`src/rtl/remote_key_scheduler_pkg.sv`:
```
// Shared constants and types for the IR key scheduler: the "no key" code,
// the valid NEC key-code range and the hold-off filter states.
package remote_pkg;

    localparam logic [7:0] KEY_NONE    = 8'hFF;
    localparam logic [7:0] NEC_KEY_MAX = 8'hFE;

    typedef enum logic {
        F_IDLE = 1'b0,
        F_HOLD = 1'b1
    } filter_state_t;

endpackage

```
`src/rtl/remote_key_scheduler_fifo.sv`:
```
// Small key FIFO: DEPTH x W entries with occupancy count and asynchronous active-low reset.
// The head output is taken straight from storage, so pop never reaches dout combinationally.
module key_fifo #(
    parameter int              W     = 8,
    parameter int              DEPTH = 4,
    parameter logic [W-1:0]    NONE  = '1
) (
    input  logic                       clk,
    input  logic                       rst,
    input  logic                       push,
    input  logic                       pop,
    input  logic [W-1:0]               din,
    output logic [W-1:0]               dout,
    output logic                       full,
    output logic                       empty,
    output logic [$clog2(DEPTH):0]     level
);

    localparam int AW = $clog2(DEPTH);
    localparam int LW = AW + 1;

    logic [W-1:0]  mem [DEPTH];
    logic [AW-1:0] rd_ptr;
    logic [AW-1:0] wr_ptr;
    logic [LW-1:0] count;
    logic          do_push;
    logic          do_pop;

    assign empty   = (count == '0);
    assign full    = (count == LW'(DEPTH));
    assign do_pop  = pop & ~empty;
    // A pop in the same cycle frees the slot, so a push into a full FIFO still lands.
    assign do_push = push & (~full | do_pop);

    always_ff @(posedge clk or negedge rst) begin
        if (!rst) begin
            rd_ptr <= '0;
            wr_ptr <= '0;
            count  <= '0;
        end else begin
            if (do_push) wr_ptr <= wr_ptr + AW'(1);
            if (do_pop)  rd_ptr <= rd_ptr + AW'(1);
            case ({do_push, do_pop})
                2'b10:   count <= count + LW'(1);
                2'b01:   count <= count - LW'(1);
                default: count <= count;
            endcase
        end
    end

    always_ff @(posedge clk) begin
        if (do_push) mem[wr_ptr] <= din;
    end

    assign dout  = empty ? NONE : mem[rd_ptr];
    assign level = count;

endmodule

```
`src/rtl/remote_key_scheduler.sv`:
```
// Turns the NEC decoder's (key, ready) level output into a queue of key events:
// edge detect, auto-repeat hold-off filter, FIFO and a sticky overflow flag.
module remote_key_scheduler
    import remote_pkg::*;
#(
    parameter int KEY_W    = 8,
    parameter int DEPTH    = 4,
    parameter int HOLD_CYC = 64
) (
    input  logic                       clk,
    input  logic                       rst,
    input  logic [KEY_W-1:0]           key_in,
    input  logic                       key_stb,
    output logic [KEY_W-1:0]           key_out,
    output logic                       key_valid,
    input  logic                       key_ack,
    output logic [$clog2(DEPTH):0]     level,
    output logic                       overflow,
    input  logic                       ovf_clr,
    output filter_state_t              state_dbg
);

    localparam int                 CW    = (HOLD_CYC > 1) ? $clog2(HOLD_CYC) : 1;
    localparam logic [KEY_W-1:0]   KNONE = KEY_W'(KEY_NONE);
    localparam logic [KEY_W-1:0]   KMAX  = KEY_W'(NEC_KEY_MAX);

    logic              stb_q;
    logic              evt;
    logic              repeat_hit;
    logic              push;
    logic              pop;
    logic              full;
    logic              empty;
    logic              drop;
    logic [KEY_W-1:0]  last_key;
    logic [CW-1:0]     hold_cnt;
    filter_state_t     state;

    // Only a rising edge of ready carrying an in-range code is an event.
    assign evt        = key_stb & ~stb_q & (key_in <= KMAX);
    // Once the count has reached zero the window is over, even before the FSM leaves HOLD.
    assign repeat_hit = (state == F_HOLD) && (hold_cnt != '0) && (key_in == last_key);
    assign push       = evt & ~repeat_hit;
    assign pop        = key_valid & key_ack;
    assign drop       = push & full & ~pop;

    always_ff @(posedge clk or negedge rst) begin
        if (!rst) begin
            stb_q    <= 1'b0;
            last_key <= KNONE;
            hold_cnt <= '0;
            state    <= F_IDLE;
            overflow <= 1'b0;
        end else begin
            stb_q <= key_stb;
            if (evt) begin
                last_key <= key_in;
                hold_cnt <= CW'(HOLD_CYC - 1);
                state    <= F_HOLD;
            end else if (state == F_HOLD) begin
                if (hold_cnt == '0) state <= F_IDLE;
                else                hold_cnt <= hold_cnt - CW'(1);
            end
            if (drop)         overflow <= 1'b1;
            else if (ovf_clr) overflow <= 1'b0;
        end
    end

    key_fifo #(
        .W     (KEY_W),
        .DEPTH (DEPTH),
        .NONE  (KNONE)
    ) u_fifo (
        .clk   (clk),
        .rst   (rst),
        .push  (push),
        .pop   (pop),
        .din   (key_in),
        .dout  (key_out),
        .full  (full),
        .empty (empty),
        .level (level)
    );

    assign key_valid = ~empty;
    assign state_dbg = state;

endmodule

```
`config.mk`:
```
export PLATFORM = ihp-sg13g2
export DESIGN_NAME = remote_key_scheduler
export DESIGN_NICKNAME = d
export VERILOG_FILES = /design/src/rtl/remote_key_scheduler_pkg.sv /design/src/rtl/remote_key_scheduler_fifo.sv /design/src/rtl/remote_key_scheduler.sv
export SDC_FILE = /design/constraint.sdc
export NUM_CORES = 1
export LEC_CHECK = 0
export ABC_AREA = 1
export ABC_CLOCK_PERIOD_IN_PS = 1700
export BUFFER_PORTS_ARGS = -buffer_cell sg13g2_buf_2
export CAP_MARGIN = 0
export CORE_MARGIN = 20
export CORE_UTILIZATION = 59
export DETAILED_ROUTE_END_ITERATION = 16
export PLACE_DENSITY_LB_ADDON = 0.08
export SYNTH_ARGS = -nofsm -noshare
export SYNTH_HDL_FRONTEND = slang
export SYNTH_HIERARCHICAL = 1
export SYNTH_SLANG_ARGS = --single-unit
export TNS_END_PERCENT = 5
```
`constraint.sdc`:
```
create_clock -name clk -period 1.7 [get_ports clk]
set_input_delay 0.17 -clock clk [delete_from_list [all_inputs] [get_ports clk]]
set_output_delay 0.17 -clock clk [all_outputs]
set_load 0.02 [all_outputs]
```
==> impl_metrics.toml, run 1 <==
[yosys]
seq_area_frac_synth_pct = 53.2
synth_area_um2 = 5160
yosys.cell_count.top_type = "nand2_1"
synth.distinct_cells = 28
yosys-top-cells-count = "nand2_1 (66), dfrbpq_1 (56), o21ai_1 (56)"
synthCells = 321
synthTopCellsByArea = "dfrbpq_1 (53%), o21ai_1 (9.8%), nand2_1 (9.3%)"
synth_top_area_cell = "dfrbpq_1"
avgSynthCellArea_um2 = 16.1
ys_seq_elements = 56
ys.flop_type = "dfrbpq_1"
yosys_warnings = 4
synth_top_area_share_pct = 53.2

[job]
drv_cap = 0

[layout]
fillers = 442
multi_input_area_um2 = 1890
seq_area_um2 = 2740
syn_to_final_growth_pct = 9.36
drive_gt1_share_pct = 12.4
n_antenna_cell = 0
nets = 411
postLayoutCoreUtil_pct = 66.8

[die]
rows = 24
nWellTaps = 0
fp.coreArea_um2 = 8450
die_w_um = 134
ios = 27
die_area_um2 = 17800
die_h_um = 134
start_util_pct = 61.1

[clock_network]
clk_pin_slew_ps = 50
cts_resized = 0
postCtsSetupBuffers = 0
clock-root-buffer = "buf_4"
postCtsHoldBufs = 0
cts_tree = "done"
cts_max_path_buffers = 2
h-tree-depth = 3
cts_made_buffers = 9
clock_latency_ps = 230
clkSinkCount = 56

[sta]
fin_ws_ps = 168
holdWs_ps = 36.3
tightest_slew_ps = 224
fmaxAchievable_ghz = 0.653
finClkSkew_ps = 3.27
drv_slew = 0
fin_crit_sh_pct = 90.1
maxSlewHeadroom_pct = 91.0
grt_setup_unrepaired = "no"
hold_violations = 0
finalCriticalPeriod_ps = 1530
setup_violations = 0
tns_ps = 0
drv_fanout = 0

[routing]
dr.pass1.iters = 4
drc_errors = 0
routed_wl_mm = 8.31
vias = 2250
via_per_inst = 5.68
drtIter0Drc = 133
wire_per_inst_um = 21.0
ant_nets = 0

[worst_setup_path]
path_class = "reg2reg"
cp-end-kind = "flop"
cp.required_ps = 1790
critical_path_arrival_ps = 1630
cp_max_fo = 8
startpoint_type = "flop"

[global_route]
grt.overflow.total = 0
grt_use_metal2_pct = 17.3
grt_max_degree = 9
track_usage_pct = 6.71
busiest_layer = "Metal2"
first_global_vias = 2296
globalRoutemetal3Util_pct = 10.4
antenna_found_initial = 0
grt_pass1_wl_mm = 13.5
use_metal4_pct = 0

[placement]
preCtsSetupSlack_ps = 194
dpl.hpwl_mm = 6.56
port_buffers = 26
gp_congestion = 0.483

[pwr]
ir_drop_v = 0.00842
p_leak_uw = 0.201
powerDensity_nw_per_um2 = 769
power_uw = 4340

[worst_hold_path]
hold_class = "in2reg"

[status]
status = "finished clean"
[cell type report]
type,instances,share of cell area (%)
clock buffer,9,2.32
inverter,43,4.37
multi-input combinational,208,33.5
sequential,56,48.6
tie,32,4.12
timing repair buffer,48,7.01
[report_power, final]
part	internal, uW	switching, uW
Sequential	2410	202
Clock	195	262
Combinational	513	755
[cells in the final DEF, fill, tap and decap left out, types with 7 or more instances in the layout]
cell type / synthesis / final
a21o_1: 7 / 7
a21oi_1: 19 / 19
buf_1: 5 / 22
buf_2: 0 / 26
buf_4: 0 / 9
dfrbpq_1: 56 / 56
inv_1: 40 / 40
nand2_1: 66 / 66
nand3_1: 14 / 14
o21ai_1: 56 / 56
tiehi: 1 / 32
xnor2_1: 10 / 10
[final timing paths]
| path | cells past startpoint | start | slack, ps | to |
|---|---|---|---|---|
| max | 10 | hold_cnt[0]$_DFFE_PN0P_ | 170 | u_fifo/mem[0][4]$_DFFE_PP_ |
| min reg2reg | 1 | u_fifo/wr_ptr[0]$_DFFE_PN0P_ | 280 | u_fifo/wr_ptr[0]$_DFFE_PN0P_ |
| max in group asynchronous | 2 | rst | 1240 | u_fifo/level[1]$_DFFE_PN0P_ |
| min | 1 | key_stb | 40 | stb_q$_DFF_PN0_ |
| min in group asynchronous | 1 | rst | 170 | hold_cnt[4]$_DFFE_PN0P_ |
| max reg2reg | 10 | hold_cnt[0]$_DFFE_PN0P_ | 170 | u_fifo/mem[0][4]$_DFFE_PP_ |
[metrics by stage]
step / cell area, um^2 / std cells
floorplan: 5380 / 352
global placement: 5510 / 387
detailed placement: 5510 / 387
CTS: 5640 / 396
global route: 5640 / 396
finish: 5640 / 396
[per-layer routing]
layer | wire length, um | share of wire, % | vias up
Metal1 | - | - | 1202
Metal2 | 4450 | 54 | 1011
Metal3 | 3660 | 44 | 37
Metal4 | 195 | 2.3 | 0
Metal5 | 0 | 0 | -
[critical path: stages, from the launching register on]
cell	delay, ps
dfrbpq_1	210
inv_4	30
nand3b_1	150
nor3_2	110
nor2_2	100
a21oi_1	150
nand2_2	120
inv_2	50
nand3_1	160
buf_1	190
o21ai_1	120
[cells by family (layout without fill, tap and decap cells)]
logic type / after synthesis / in the layout / synth area share [%]
AOI/OAI and AO/OA: 83 / 83 / 15.1
xor gates and xnor gates: 11 / 11 / 3.10
buffers and inverters: 56 / 100 / 9.99
DFF: 56 / 56 / 53.2
other: 1 / 32 / 0.141
and+or+nand+nor: 114 / 114 / 18.5
[flip-flops by register name, summed over array words and instances, names as in the netlist]
name / cells
u_fifo/level: 3
overflow: 1
last_key: 8
u_fifo/mem: 32
state_dbg: 1
hold_cnt: 6
u_fifo/rd_ptr: 2
u_fifo/wr_ptr: 2
stb_q: 1
Power figures use the tool's default switching activity.
==> inputs of run 2 (changes only) <==
CORE_UTILIZATION = 58   (was 59)
GPL_ROUTABILITY_DRIVEN = 0   (was default)
PLACE_DENSITY = 0.83   (was default)
PLACE_DENSITY_LB_ADDON = default   (was 0.08)
SYNTH_HIERARCHICAL = default   (was 1)
==> impl_metrics.toml, run 2 <==
[status]
status = "finished clean"

[routing]
via_per_inst = 5.50
drtIter0Drc = 104
dr.pass1.iters = 4
vias = 2100
routed_wl_mm = 7.79
ant_nets = 0
drc_errors = 0
wire_per_inst_um = 20.4

[pwr]
p_leak_uw = 0.181
powerDensity_nw_per_um2 = 771
power_uw = 4280
ir_drop_v = 0.00875

[worst_setup_path]
slowest_delay_ps = 210
cp_max_fo = 8
cp.required_ps = 1790
slowest_stage = "dfrbpq_1"
cp_common_cell = "nand3_1"
startpoint_type = "flop"
path_class = "reg2reg"
worstPathCellList = "inv_4 > nand3b_1 > nor3_2 > nor2_2 > nand2_2 > nand3_1 > inv_2 > nand3_1 > buf_1 > o21ai_1"
path_delay_family = "simple AND/OR/NAND/NOR gates"
path_buf_inv = 3
cp-end-kind = "flop"
critical_path_arrival_ps = 1510

[layout]
syn_to_final_growth_pct = 12.4
n_antenna_cell = 0
nets = 397
reg_top3 = "u_fifo.mem x32, last_key x8, hold_cnt x6"
regMostFlops = "u_fifo.mem"
final_common_cell = "o21ai_1"
largest_reg_flops = 32
final_cells = 382
final_cell_mix = "o21ai_1 (58), nand2_1 (57), dfrbpq_1 (56), tiehi (32), inv_1 (29)"
postLayoutCoreUtil_pct = 69.6
drive_gt1_share_pct = 13.6
fillers = 383

[sta]
drv_fanout = 0
drv_slew = 0
finClkSkew_ps = 2.49
fin_crit_sh_pct = 83.2
finalCriticalPeriod_ps = 1410
maxSlewHeadroom_pct = 90.6
tns_ps = 0
grt_setup_unrepaired = "no"
fmaxAchievable_ghz = 0.707
holdWs_ps = 102
tightest_slew_ps = 235
setup_violations = 0
hold_violations = 0

[die]
start_util_pct = 61.9
ios = 27
fp.coreArea_um2 = 7970
die_area_um2 = 17500
nWellTaps = 0
rows = 23
die_h_um = 132
die_w_um = 132

[global_route]
grt_pass1_wl_mm = 12.6
antenna_found_initial = 0
track_usage_pct = 6.40
grt.overflow.total = 0
first_global_vias = 2199
grt_max_degree = 9

[yosys]
yosys_warnings = 1
ys_seq_elements = 56
synth_mux_area_share_pct = 0
synth_top_area_share_pct = 55.6
synth_simple_gate_area_share_pct = 16.4
synthCells = 306
yosys-top-cells-count = "o21ai_1 (58), nand2_1 (57), dfrbpq_1 (56)"
synth_area_um2 = 4940
yosys.cell_count.top_type = "o21ai_1"
ys.flop_type = "dfrbpq_1"
synth_comb_area_leader = "simple AND/OR/NAND/NOR gates"
synth_top_area_cell = "dfrbpq_1"
seq_area_frac_synth_pct = 55.6
synth.distinct_cells = 27
synth_compound_area_share_pct = 16.4
synthTopCellsByArea = "dfrbpq_1 (56%), o21ai_1 (11%), nand2_1 (8.4%)"
avgSynthCellArea_um2 = 16.1
synth-xor-area-share_pct = 3.82

[clock_network]
clock_latency_ps = 230
cts_max_path_buffers = 2
clk_pin_slew_ps = 50
postCtsSetupBuffers = 0
h-tree-depth = 3
cts_made_buffers = 9
clkSinkCount = 56
cts_tree = "done"
clock-root-buffer = "buf_4"

[placement]
dp_cells = 372
port_buffers = 26
dpl.hpwl_mm = 6.02

[worst_hold_path]
hold_class = "in2reg"

[job]
drv_cap = 0
==> run 2: cell types whose count changed after synthesis, moves of 6 or more <==
cell     previous run  this run
inv_1              40        29
nand2_1            66        57
inv_2               1         8
nand3_1            14         8
==> run 2: area by class of cell <==
| cell class | instances | area (um^2) | area share [%] |
|---|---|---|---|
| timing repair buffer | 49 | 412 | 7.42 |
| tie | 32 | 232 | 4.19 |
| clock buffer | 9 | 131 | 2.35 |
| sequential | 56 | 2740 | 49.4 |
| inverter | 38 | 227 | 4.09 |
| multi-input combinational | 198 | 1800 | 32.5 |
==> run 2: repair_timing <==
action,in CTS,in global routing
resized for setup,0,0
endpoints found under the hold margin,0,1
hold buffers,0,1
==> run 2: logic make-up (layout without fill, tap and decap cells) <==
family	after synthesis	after routing
other cells	1	32
flops	56	56
simple gates	99	99
xor+xnor	13	13
buf+inv	51	96
compound gates	86	86
==> run 2: path summary, 6_finish.rpt <==
check                                           start                            to  slack, ps  depth (start not counted)
min in group asynchronous                         rst  u_fifo.wr_ptr[1]$_DFFE_PN0P_        180                          1
max in group asynchronous                         rst       last_key[5]$_DFFE_PN1P_       1050                          3
max                           hold_cnt[3]$_DFFE_PN0P_    u_fifo.mem[1][4]$_DFFE_PP_        290                         10
min                                         key_in[3]       last_key[3]$_DFFE_PN1P_        100                          2
max reg2reg                   hold_cnt[3]$_DFFE_PN0P_    u_fifo.mem[1][4]$_DFFE_PP_        290                         10
min reg2reg                u_fifo.mem[3][5]$_DFFE_PP_    u_fifo.mem[3][5]$_DFFE_PP_        290                          2
==> run 2: report_power, final <==
group	switching (uW)	total, uW	internal [uW]
Clock	257	453	195
Combinational	721	1230	505
Sequential	191	2600	2410
==> run 2: stage by stage <==
step                      area, um^2  setup slack [ps]
after global routing            5550               105
after detailed placement        5400               155
after floorplan                 5160               525
after global placement          5400               236
after CTS                       5530               274
final                           5550               286
==> run 2: worst reg2reg max path: cells and delay by family, from the launching register on <==
kind / cells / stage delay [ps]
AO/OA/AOI/OAI: 1 / 130
flip-flops: 1 / 210
AND/OR/NAND/NOR: 6 / 650
buffers and inverters: 3 / 290
==> run 2: layer usage <==
layer   up-vias  routed length [um]  global-route usage [%]
Metal1     1153                   -                       -
Metal2      912                4360                    16.4
Metal3       35                3260                    9.97
Metal4        0                 178                       0
Metal5        -                   0                       0
==> inputs of run 3 (changes only) <==
ABC_AREA = 0   (was 1)
ABC_CLOCK_PERIOD_IN_PS = 1200   (was 1700)
CORE_UTILIZATION = 52   (was 58)
PLACE_DENSITY = 0.79   (was 0.83)
clock period = 1.2 ns   (was 1.7 ns; I/O delays follow)
==> impl_metrics.toml, run 3 <==
[status]
status = "complete, but fails checks"
violations = "negative setup slack"

[sta]
hold_violations = 0
maxSlewHeadroom_pct = 87.9
tightest_slew_ps = 303
finClkSkew_ps = 4.04
fin_ws_ps = -95.4
drv_fanout = 0
fmaxAchievable_ghz = 0.772
grt_setup_unrepaired = "yes"
holdWs_ps = 60.2
setup_violations = 39
finalCriticalPeriod_ps = 1300
fin_crit_sh_pct = 108
drv_slew = 0

[die]
die_w_um = 136
die_h_um = 136
start_util_pct = 55.1
die_area_um2 = 18400
nWellTaps = 0
fp.coreArea_um2 = 8670
ios = 27
rows = 24

[yosys]
avgSynthCellArea_um2 = 22.3
seq_area_frac_synth_pct = 57.5
synth_area_um2 = 4770
yosys.cell_count.top_type = "dfrbpq_1"
synthTopCellsByArea = "dfrbpq_1 (57%), mux2_1 (13%), mux4_1 (6.4%)"
ys_seq_elements = 56
yosys_warnings = 1
synth_top_area_share_pct = 57.5
synth_top_area_cell = "dfrbpq_1"
synthCells = 214
synth.distinct_cells = 27
ys.flop_type = "dfrbpq_1"
yosys-top-cells-count = "dfrbpq_1 (56), mux2_1 (33), o21ai_1 (17)"

[pwr]
ir_drop_v = 0.00773
p_sw_uw = 1520
p_leak_uw = 0.212
powerDensity_nw_per_um2 = 1110
comb_power_share_pct = 31.5
p_int_uw = 4930
p_seq_share_pct = 58.3
p_clk_share_pct = 10.1
netSwitchingFraction_pct = 23.6
power_uw = 6450

[worst_setup_path]
path_class = "reg2reg"
cp-end-kind = "flop"
critical_path_arrival_ps = 1420
cp_common_cell = "nor3_2"
startpoint_type = "flop"
slowest_delay_ps = 230
worstPathCellList = "or4_1 > o21ai_1 > nor3_2 > nor3_2 > nand3b_1 > buf_4 > mux2_1"
cp.required_ps = 1320
slowest_stage = "or4_1"
cp_max_fo = 8

[global_route]
grt_pass1_wl_mm = 12.5
grt.overflow.total = 0
antenna_found_initial = 0
grt_max_degree = 9
first_global_vias = 2000
track_usage_pct = 6.33

[routing]
drc_errors = 0
wire_per_inst_um = 24.7
vias = 1865
routed_wl_mm = 8.04
via_per_inst = 5.72
ant_nets = 0
drtIter0Drc = 103
dr.pass1.iters = 4

[layout]
nets = 341
drive_gt1_share_pct = 17.8
reg_top3 = "u_fifo.mem x32, last_key x8, hold_cnt x6"
final_common_cell = "dfrbpq_1"
largest_reg_flops = 32
n_antenna_cell = 0
regMostFlops = "u_fifo.mem"
final_cell_mix = "dfrbpq_1 (55), buf_1 (42), mux2_1 (33), buf_2 (32), tiehi (32)"
syn_to_final_growth_pct = 22.2

[placement]
dpl.hpwl_mm = 5.85
port_buffers = 26

[clock_network]
cts_tree = "done"
cts_made_buffers = 9
clk_pin_slew_ps = 50
clkSinkCount = 56
clock_latency_ps = 240
clock-root-buffer = "buf_4"
cts_max_path_buffers = 2
h-tree-depth = 3

[job]
drv_cap = 0

[worst_hold_path]
hold_class = "in2reg"
[run 3: cell count changes after synthesis, sizes merged, moves of 5 or more]
cell    before  now
inv         38    5
or2          0   13
mux2         0   33
nand2b       8    3
nand2       60   16
o21ai       58   17
mux4         0    8
nor2        13    5
a21o         7    1
xnor2       10    5
a21oi       20    1
xor2         3    9
[run 3: path summary, 6_finish.rpt]
| path | from | to | slack, ps | cells after the start |
|---|---|---|---|---|
| max in group asynchronous | rst | last_key[7]$_DFFE_PN1P_ | 790 | 2 |
| hold reg to reg | u_fifo.rd_ptr[1]$_DFFE_PN0P_ | u_fifo.rd_ptr[1]$_DFFE_PN0P_ | 300 | 1 |
| setup / recovery | hold_cnt[3]$_DFFE_PN0P_ | u_fifo.mem[2][0]$_DFFE_PP_ | -100 | 7 |
| setup reg to reg | hold_cnt[3]$_DFFE_PN0P_ | u_fifo.mem[2][0]$_DFFE_PP_ | -100 | 7 |
| min in group asynchronous | rst | hold_cnt[2]$_DFFE_PN0P_ | 110 | 1 |
| hold / removal | ovf_clr | overflow$_DFFE_PN0P_ | 60 | 3 |
[run 3: cells by family after synthesis]
family | after synthesis | share of synthesized area [%]
flip-flops | 56 | 57.5
AND/OR/NAND/NOR | 66 | 12.9
multiplexers | 41 | 18.9
buffers and inverters | 15 | 2.09
AO/OA/AOI/OAI | 21 | 4.22
other | 1 | 0.152
XOR/XNOR | 14 | 4.26
[run 3: what timing repair did]
item                                    in CTS  in global routing
endpoints found under the setup margin      43                 48
gates resized for setup                      8                 10
endpoints found under the hold margin        1                  0
setup buffers                                8                  2
hold buffers                                 1                  0
pin swaps                                    6                  8
[run 3: cell type report]
class | count | area [um^2]
clock buffer | 9 | 131
fill | 412 | 2830
inverter | 5 | 27.2
multi-input combinational | 142 | 1960
sequential | 56 | 2750
tie | 32 | 232
timing repair buffer | 82 | 740
[run 3: power groups by stage]
| stage | clock (uW) | combinational (uW) | sequential [uW] |
|---|---|---|---|
| global placement | 0 | 1920 | 3760 |
| global route | 745 | 2200 | 3810 |
| finish | 655 | 2040 | 3760 |
| CTS | 675 | 2000 | 3750 |
| floorplan | 0 | 1360 | 3720 |
| detailed placement | 0 | 1960 | 3790 |
[run 3: worst max-delay path: cells and delay by family (launching register included)]
family / cells / cell delay [ps]
AND/OR/NAND/NOR: 4 / 570
flip-flops: 1 / 180
AO/OA/AOI/OAI: 1 / 150
multiplexers: 1 / 150
buffers and inverters: 1 / 140
[run 3: metrics by stage]
| step | setup WS (ps) | instance area, um^2 | setup TNS (ps) | utilization [%] | instances |
|---|---|---|---|---|---|
| global route | -160 | 5830 | -5350 | 67.3 | 326 |
| CTS | -87.6 | 5780 | -2460 | 66.7 | 325 |
| detailed placement | -127 | 5540 | -3150 | 64.0 | 307 |
| finish | -95.4 | 5830 | -2710 | 67.3 | 326 |
| global placement | -71.3 | 5540 | -1640 | 64.0 | 307 |
| floorplan | -276 | 5000 | -5440 | - | 245 |
[run 3: metal layers]
metal / wire (um) / vias to the layer above / global-route usage [%]
Metal4: 105 / 0 / 0
Metal3: 3530 / 23 / 9.96
Metal1: - / 1005 / -
Metal2: 4400 / 837 / 16.1
Metal5: 0 / - / 0
